[src/rtl/ram_arbiter_if.sv]
// Requester-side handshake bundle for ram_arbiter: one instance per port.
// The requester holds req with we/addr/wdata stable until ack pulses.
interface ram_arbiter_if #(
   parameter int ADDR_W = 5,
   parameter int DATA_W = 16
);
   logic              req;
   logic              we;
   logic [ADDR_W-1:0] addr;
   logic [DATA_W-1:0] wdata;
   logic              ack;
   logic [DATA_W-1:0] rdata;

   modport master (output req, we, addr, wdata, input ack, rdata);
   modport slave  (input req, we, addr, wdata, output ack, rdata);
endinterface

[src/rtl/ram_arbiter.sv]
// Two-requester arbiter and access sequencer for the single-port data RAM.
// Port 0 (uc) has fixed priority; a starvation counter forces a dbg grant after MAX_WAIT contested uc grants.
module ram_arbiter #(
   parameter int ADDR_W   = 5,
   parameter int DATA_W   = 16,
   parameter int MAX_WAIT = 4
) (
   input  logic              clock,
   input  logic              reset,
   ram_arbiter_if.slave      uc,
   ram_arbiter_if.slave      dbg,
   output logic              ram_wren,
   output logic [ADDR_W-1:0] ram_address,
   output logic [DATA_W-1:0] ram_data,
   input  logic [DATA_W-1:0] ram_q,
   output logic              busy,
   output logic              grant
);
   typedef enum logic [1:0] {IDLE, ISSUE, WAIT, RESP} state_t;

   localparam logic [3:0] STARVE_MAX = 4'(MAX_WAIT);

   state_t            state;
   logic [3:0]        starve_cnt;
   logic              we_lat;
   logic              ack_uc;
   logic              ack_dbg;
   logic [DATA_W-1:0] rdata_uc;
   logic [DATA_W-1:0] rdata_dbg;
   logic              pick_dbg;

   assign pick_dbg  = dbg.req && (!uc.req || starve_cnt == STARVE_MAX);
   assign uc.ack    = ack_uc;
   assign uc.rdata  = rdata_uc;
   assign dbg.ack   = ack_dbg;
   assign dbg.rdata = rdata_dbg;

   always_ff @(posedge clock or posedge reset) begin
      if (reset) begin
         state       <= IDLE;
         starve_cnt  <= '0;
         we_lat      <= 1'b0;
         ack_uc      <= 1'b0;
         ack_dbg     <= 1'b0;
         rdata_uc    <= '0;
         rdata_dbg   <= '0;
         ram_wren    <= 1'b0;
         ram_address <= '0;
         ram_data    <= '0;
         busy        <= 1'b0;
         grant       <= 1'b0;
      end else begin
         ack_uc   <= 1'b0;
         ack_dbg  <= 1'b0;
         ram_wren <= 1'b0;
         case (state)
            IDLE: begin
               if (uc.req || dbg.req) begin
                  grant       <= pick_dbg;
                  we_lat      <= pick_dbg ? dbg.we    : uc.we;
                  ram_wren    <= pick_dbg ? dbg.we    : uc.we;
                  ram_address <= pick_dbg ? dbg.addr  : uc.addr;
                  ram_data    <= pick_dbg ? dbg.wdata : uc.wdata;
                  busy        <= 1'b1;
                  state       <= ISSUE;
                  // Only a contested uc grant counts toward dbg starvation.
                  if (pick_dbg)
                     starve_cnt <= '0;
                  else if (dbg.req && starve_cnt != STARVE_MAX)
                     starve_cnt <= starve_cnt + 4'd1;
               end
            end
            ISSUE: begin
               if (we_lat) begin
                  ack_uc  <= !grant;
                  ack_dbg <= grant;
                  state   <= RESP;
               end else begin
                  state   <= WAIT;
               end
            end
            WAIT: begin
               // ram_q reflects the address presented during ISSUE.
               if (grant)
                  rdata_dbg <= ram_q;
               else
                  rdata_uc  <= ram_q;
               ack_uc  <= !grant;
               ack_dbg <= grant;
               state   <= RESP;
            end
            RESP: begin
               busy  <= 1'b0;
               state <= IDLE;
            end
            default: begin
               busy  <= 1'b0;
               state <= IDLE;
            end
         endcase
      end
   end

   a_ack_exclusive : assert property (@(posedge clock) disable iff (reset)
      !(ack_uc && ack_dbg));

   a_wren_only_write : assert property (@(posedge clock) disable iff (reset)
      ram_wren |-> (we_lat && state == ISSUE));

endmodule

[src/flat_wrapper.sv]
// flat-port wrapper written by rule: the top's interface ports become plain ports
module ram_arbiter_flat 
#(
   parameter int ADDR_W   = 5,
   parameter int DATA_W   = 16,
   parameter int MAX_WAIT = 4
)
  (clock, reset, ram_wren, ram_address, ram_data, ram_q, busy, grant, uc_req, uc_we, uc_addr, uc_wdata, uc_ack, uc_rdata, dbg_req, dbg_we, dbg_addr, dbg_wdata, dbg_ack, dbg_rdata);
  ram_arbiter_if #(.ADDR_W(ADDR_W), .DATA_W(DATA_W)) uc_i ();
  ram_arbiter_if #(.ADDR_W(ADDR_W), .DATA_W(DATA_W)) dbg_i ();
  input  logic clock;
  input  logic reset;
  output logic ram_wren;
  output logic [ADDR_W-1:0] ram_address;
  output logic [DATA_W-1:0] ram_data;
  input  logic [DATA_W-1:0] ram_q;
  output logic busy;
  output logic grant;
  input wire logic [$bits(uc_i.req)-1:0] uc_req;
  input wire logic [$bits(uc_i.we)-1:0] uc_we;
  input wire logic [$bits(uc_i.addr)-1:0] uc_addr;
  input wire logic [$bits(uc_i.wdata)-1:0] uc_wdata;
  output wire logic [$bits(uc_i.ack)-1:0] uc_ack;
  output wire logic [$bits(uc_i.rdata)-1:0] uc_rdata;
  input wire logic [$bits(dbg_i.req)-1:0] dbg_req;
  input wire logic [$bits(dbg_i.we)-1:0] dbg_we;
  input wire logic [$bits(dbg_i.addr)-1:0] dbg_addr;
  input wire logic [$bits(dbg_i.wdata)-1:0] dbg_wdata;
  output wire logic [$bits(dbg_i.ack)-1:0] dbg_ack;
  output wire logic [$bits(dbg_i.rdata)-1:0] dbg_rdata;
  assign uc_i.req = uc_req;
  assign uc_i.we = uc_we;
  assign uc_i.addr = uc_addr;
  assign uc_i.wdata = uc_wdata;
  assign uc_ack = uc_i.ack;
  assign uc_rdata = uc_i.rdata;
  assign dbg_i.req = dbg_req;
  assign dbg_i.we = dbg_we;
  assign dbg_i.addr = dbg_addr;
  assign dbg_i.wdata = dbg_wdata;
  assign dbg_ack = dbg_i.ack;
  assign dbg_rdata = dbg_i.rdata;
  ram_arbiter #(.ADDR_W(ADDR_W), .DATA_W(DATA_W), .MAX_WAIT(MAX_WAIT)) u_core (.clock(clock), .reset(reset), .uc(uc_i), .dbg(dbg_i), .ram_wren(ram_wren), .ram_address(ram_address), .ram_data(ram_data), .ram_q(ram_q), .busy(busy), .grant(grant));
endmodule
[config.mk]
export PLATFORM = asap7
export DESIGN_NAME = ram_arbiter_flat
export DESIGN_NICKNAME = d
export VERILOG_FILES = /design/src/rtl/ram_arbiter_if.sv /design/src/rtl/ram_arbiter.sv /design/src/flat_wrapper.sv
export SDC_FILE = /design/constraint.sdc
export NUM_CORES = 1
export LEC_CHECK = 0
export ABC_AREA = 0
export BUFFER_PORTS_ARGS = -buffer_cell BUFx2_ASAP7_75t_R
export CORE_MARGIN = 1.2
export CORE_UTILIZATION = 52
export CORNER = BC
export DETAILED_ROUTE_END_ITERATION = 10
export PLACE_DENSITY_LB_ADDON = 0.2
export SLEW_MARGIN = 20
export SYNTH_ARGS = -nofsm -noshare
export SYNTH_HDL_FRONTEND = slang
export SYNTH_SLANG_ARGS = --single-unit
[constraint.sdc]
# times in ps, capacitances in fF
create_clock -name clock -period 210 [get_ports clock]
set_clock_uncertainty 10 [all_clocks]
set_input_delay 31.5 -clock clock [delete_from_list [all_inputs] [get_ports clock]]
set_output_delay 31.5 -clock clock [all_outputs]
set_load 2 [all_outputs]
==> flow_summary.json <==
{
  "status": "finished, final reports clean",
  "fin_area_um2": 65.74,
  "rr_endpoint": "u_core.uc.rdata[4]",
  "max_stage_delay_ps": 55,
  "critPathMaxFanout": 20,
  "synth-seq-cells": 65,
  "hold_violations": 0,
  "synth_compound_area_frac": 0.2333,
  "crit_buf_inv": 2,
  "vias": 4015,
  "initial_utilization": 0.5436,
  "grt_max_degree": 66,
  "synth_warnings": 1,
  "dpl.hpwl_um": 782.6,
  "r2r_start": "u_core.state[0]",
  "final_cells": 634,
  "ir_worst_vdd_v": 0.01149,
  "area_delta_synth_final_pct": 38.61,
  "synth_fa_ha_area_frac": 0,
  "synth_comb_area_leader": "compound AO/OA/AOI/OAI gates",
  "vias_per_cell": 6.333,
  "slew_headroom": 0.6892,
  "synth_ff_type": "DFFASRHQNx1",
  "rr_worst_depth": 5,
  "drtIter0Drc": 174,
  "power_density_nw_per_um2": 38780,
  "syn_inst": 324,
  "r2r_slack_ps": 18,
  "drt-wirelength-per-cell_um": 1.752,
  "numCtsBuffers": 9,
  "start_kind": "flip-flop",
  "path_cells": "INVx1 -> OR3x1 -> BUFx6f -> NAND2x1 -> OA21x2",
  "setup_violations": 0,
  "drc_errors": 0,
  "synth.most_common_cell": "INVx1",
  "yosysSeqAreaShare": 0.5195,
  "worstSetupPathType": "reg -> reg",
  "max_cap_viol_count": 0,
  "cp_slowest_cell": "DFFASRHQNx1",
  "clock-sinks": 65,
  "finalNetCount": 626,
  "placementRows": 34,
  "die_h_um": 11.95,
  "clk_latency_ps": 45,
  "required_ps": 232,
  "grt_pass1_wl_mm": 1.744,
  "synth.avg_cell_area_um2": 0.1464,
  "placed_cell_area_um2": 60.27,
  "grt_usage": 0.09436,
  "drive_gt1_frac": 0.4717,
  "ios": 122,
  "diodes": 0,
  "yosys.area.top_type": "DFFASRHQNx1",
  "rsz0062_at_grt": "no",
  "htree_levels": 3,
  "ant_nets": 0,
  "yosysTopAreaCellShare": 0.5195,
  "io_buffers": 121,
  "syn_area_um2": 47.43,
  "critPathCaptureType": "flip-flop",
  "min_path_type": "in -> async",
  "place_inst": 566,
  "path_clk_slew_ps": 25,
  "ys_types": 25,
  "die_w_um": 11.95,
  "core_area_um2": 87.25,
  "cpLargestDelayFamily": "flip-flops",
  "grt_overflow_total": 0,
  "max-clock-path-buffers": 2,
  "synth_xor_area_frac": 0.003381,
  "min_period_over_period": 0.9122,
  "post_synth_most_frequent_cells": "INVx1, DFFASRHQNx1, NAND2x1",
  "synth_area_leaders": "DFFASRHQNx1, OA21x2, NAND2x1",
  "die-area_um2": 142.8,
  "slew_viol_final": 0,
  "gp_congestion": 0.5211,
  "async_flop_share": 1.000,
  "drtPass1Iterations": 4,
  "tightestPinTransition_ps": 99.46,
  "cts_tree": "built",
  "grt_pass1_vias": 3705,
  "arrival_ps": 213,
  "leakage_nw": 30.82,
  "setup_tns_ps": 0,
  "synth-simple-area-share": 0.1353,
  "fmax_mhz": 5220,
  "ctsRootBufferMaster": "BUFx2",
  "drt-total-wl_mm": 1.111,
  "fin_crit_ps": 191.6
}
[sequential cells by signal, summed over array words and instances, names as in the netlist]
name	flops
u_core.dbg.ack	1
u_core.state	2
u_core.uc.ack	1
u_core.ram_data	16
u_core.busy	1
u_core.starve_cnt	4
u_core.ram_address	5
u_core.grant	1
u_core.we_lat	1
u_core.dbg.rdata	16
u_core.uc.rdata	16
u_core.ram_wren	1
[kinds of logic (layout without fill, tap and decap cells)]
| kind of cell | after synthesis | after routing |
|---|---|---|
| AO/OA/AOI/OAI | 93 | 93 |
| buffers and inverters | 92 | 270 |
| AND/OR/NAND/NOR | 72 | 72 |
| flip-flops | 65 | 65 |
| other | 1 | 65 |
| XOR/XNOR | 1 | 1 |
[what timing repair did]
| action | CTS | global route |
|---|---|---|
| setup buffers | 0 | 0 |
| hold endpoints to repair | 70 | 20 |
| resized for setup | 0 | 0 |
| hold buffers | 42 | 11 |
[report_power, final]
part | total, W | switching (W) | internal [W]
clock | 0.000331 | 0.000170 | 0.000161
combinational | 0.00128 | 0.000626 | 0.000657
sequential | 0.000935 | 0.000137 | 0.000798
[worst max-delay path by stage]
stage	slack, ps	cells after the start	endpoint	start
6_report	18	5	u_core.uc.rdata[4]	u_core.state[0]
5_1_grt	13	5	u_core.uc.rdata[9]	u_core.state[0]
4_1_cts	21	5	u_core.uc.rdata[1]	u_core.state[0]
3_5_place_dp	26	5	u_core.uc.rdata[6]	u_core.state[0]
3_3_place_gp	28	5	u_core.uc.rdata[5]	u_core.state[0]
2_1_floorplan	31	5	u_core.we_lat	u_core.starve_cnt[1]
[tightest hold or removal path, stage by stage]
cell	delay (ps)
BUFx2	10
BUFx2	13
INVx2	5
BUFx6f	26
[per-layer routing]
metal / wire (µm) / part of all wire / track usage
M4: 171 / 0.15 / 0.04808
M5: 64 / 0.058 / 0.03251
M2: 350 / 0.32 / 0.2025
M6: 0 / 0 / 0
M7: 0 / 0 / 0
M3: 524 / 0.47 / 0.1828
[through the flow]
stage               worst slack [ps]  hold WS, ps  power [W]  utilization
CTS                            21.41       0.1957   0.002552       0.7443
detailed placement             25.87        29.68   0.002211       0.6908
finish                         18.43        2.737   0.002549       0.7535
floorplan                      31.30        26.38   0.001885            -
global route                   13.27       0.1627   0.002642       0.7535
global placement               28.37        29.35   0.002191       0.6908
[cell usage in the layout, fill, tap and decap left out, drive strengths merged, types with 2 or more instances in the layout]
master and instances:
AND2 2, OA211 21, OAI21 3, AND4 2
OA21 35, AOI21 2, AO21 7, AND3 25
BUF 200, DFFASRHQN 65, AO221 21, NAND2 36
OA31 2, INV 70, OR3 4, TIEHI 65
[layout make-up]
type | instances | area (µm²)
repair buffers | 188 | 14.08
multi-input cells | 166 | 17.64
well taps | 68 | 1.983
clock inverters | 3 | 0.2479
fillers | 450 | 21.51
tie cells | 65 | 2.843
clock buffers | 12 | 1.356
flip-flops and latches | 65 | 24.64
inverters | 67 | 2.945
No activity file was read; power rests on OpenSTA's default activity.
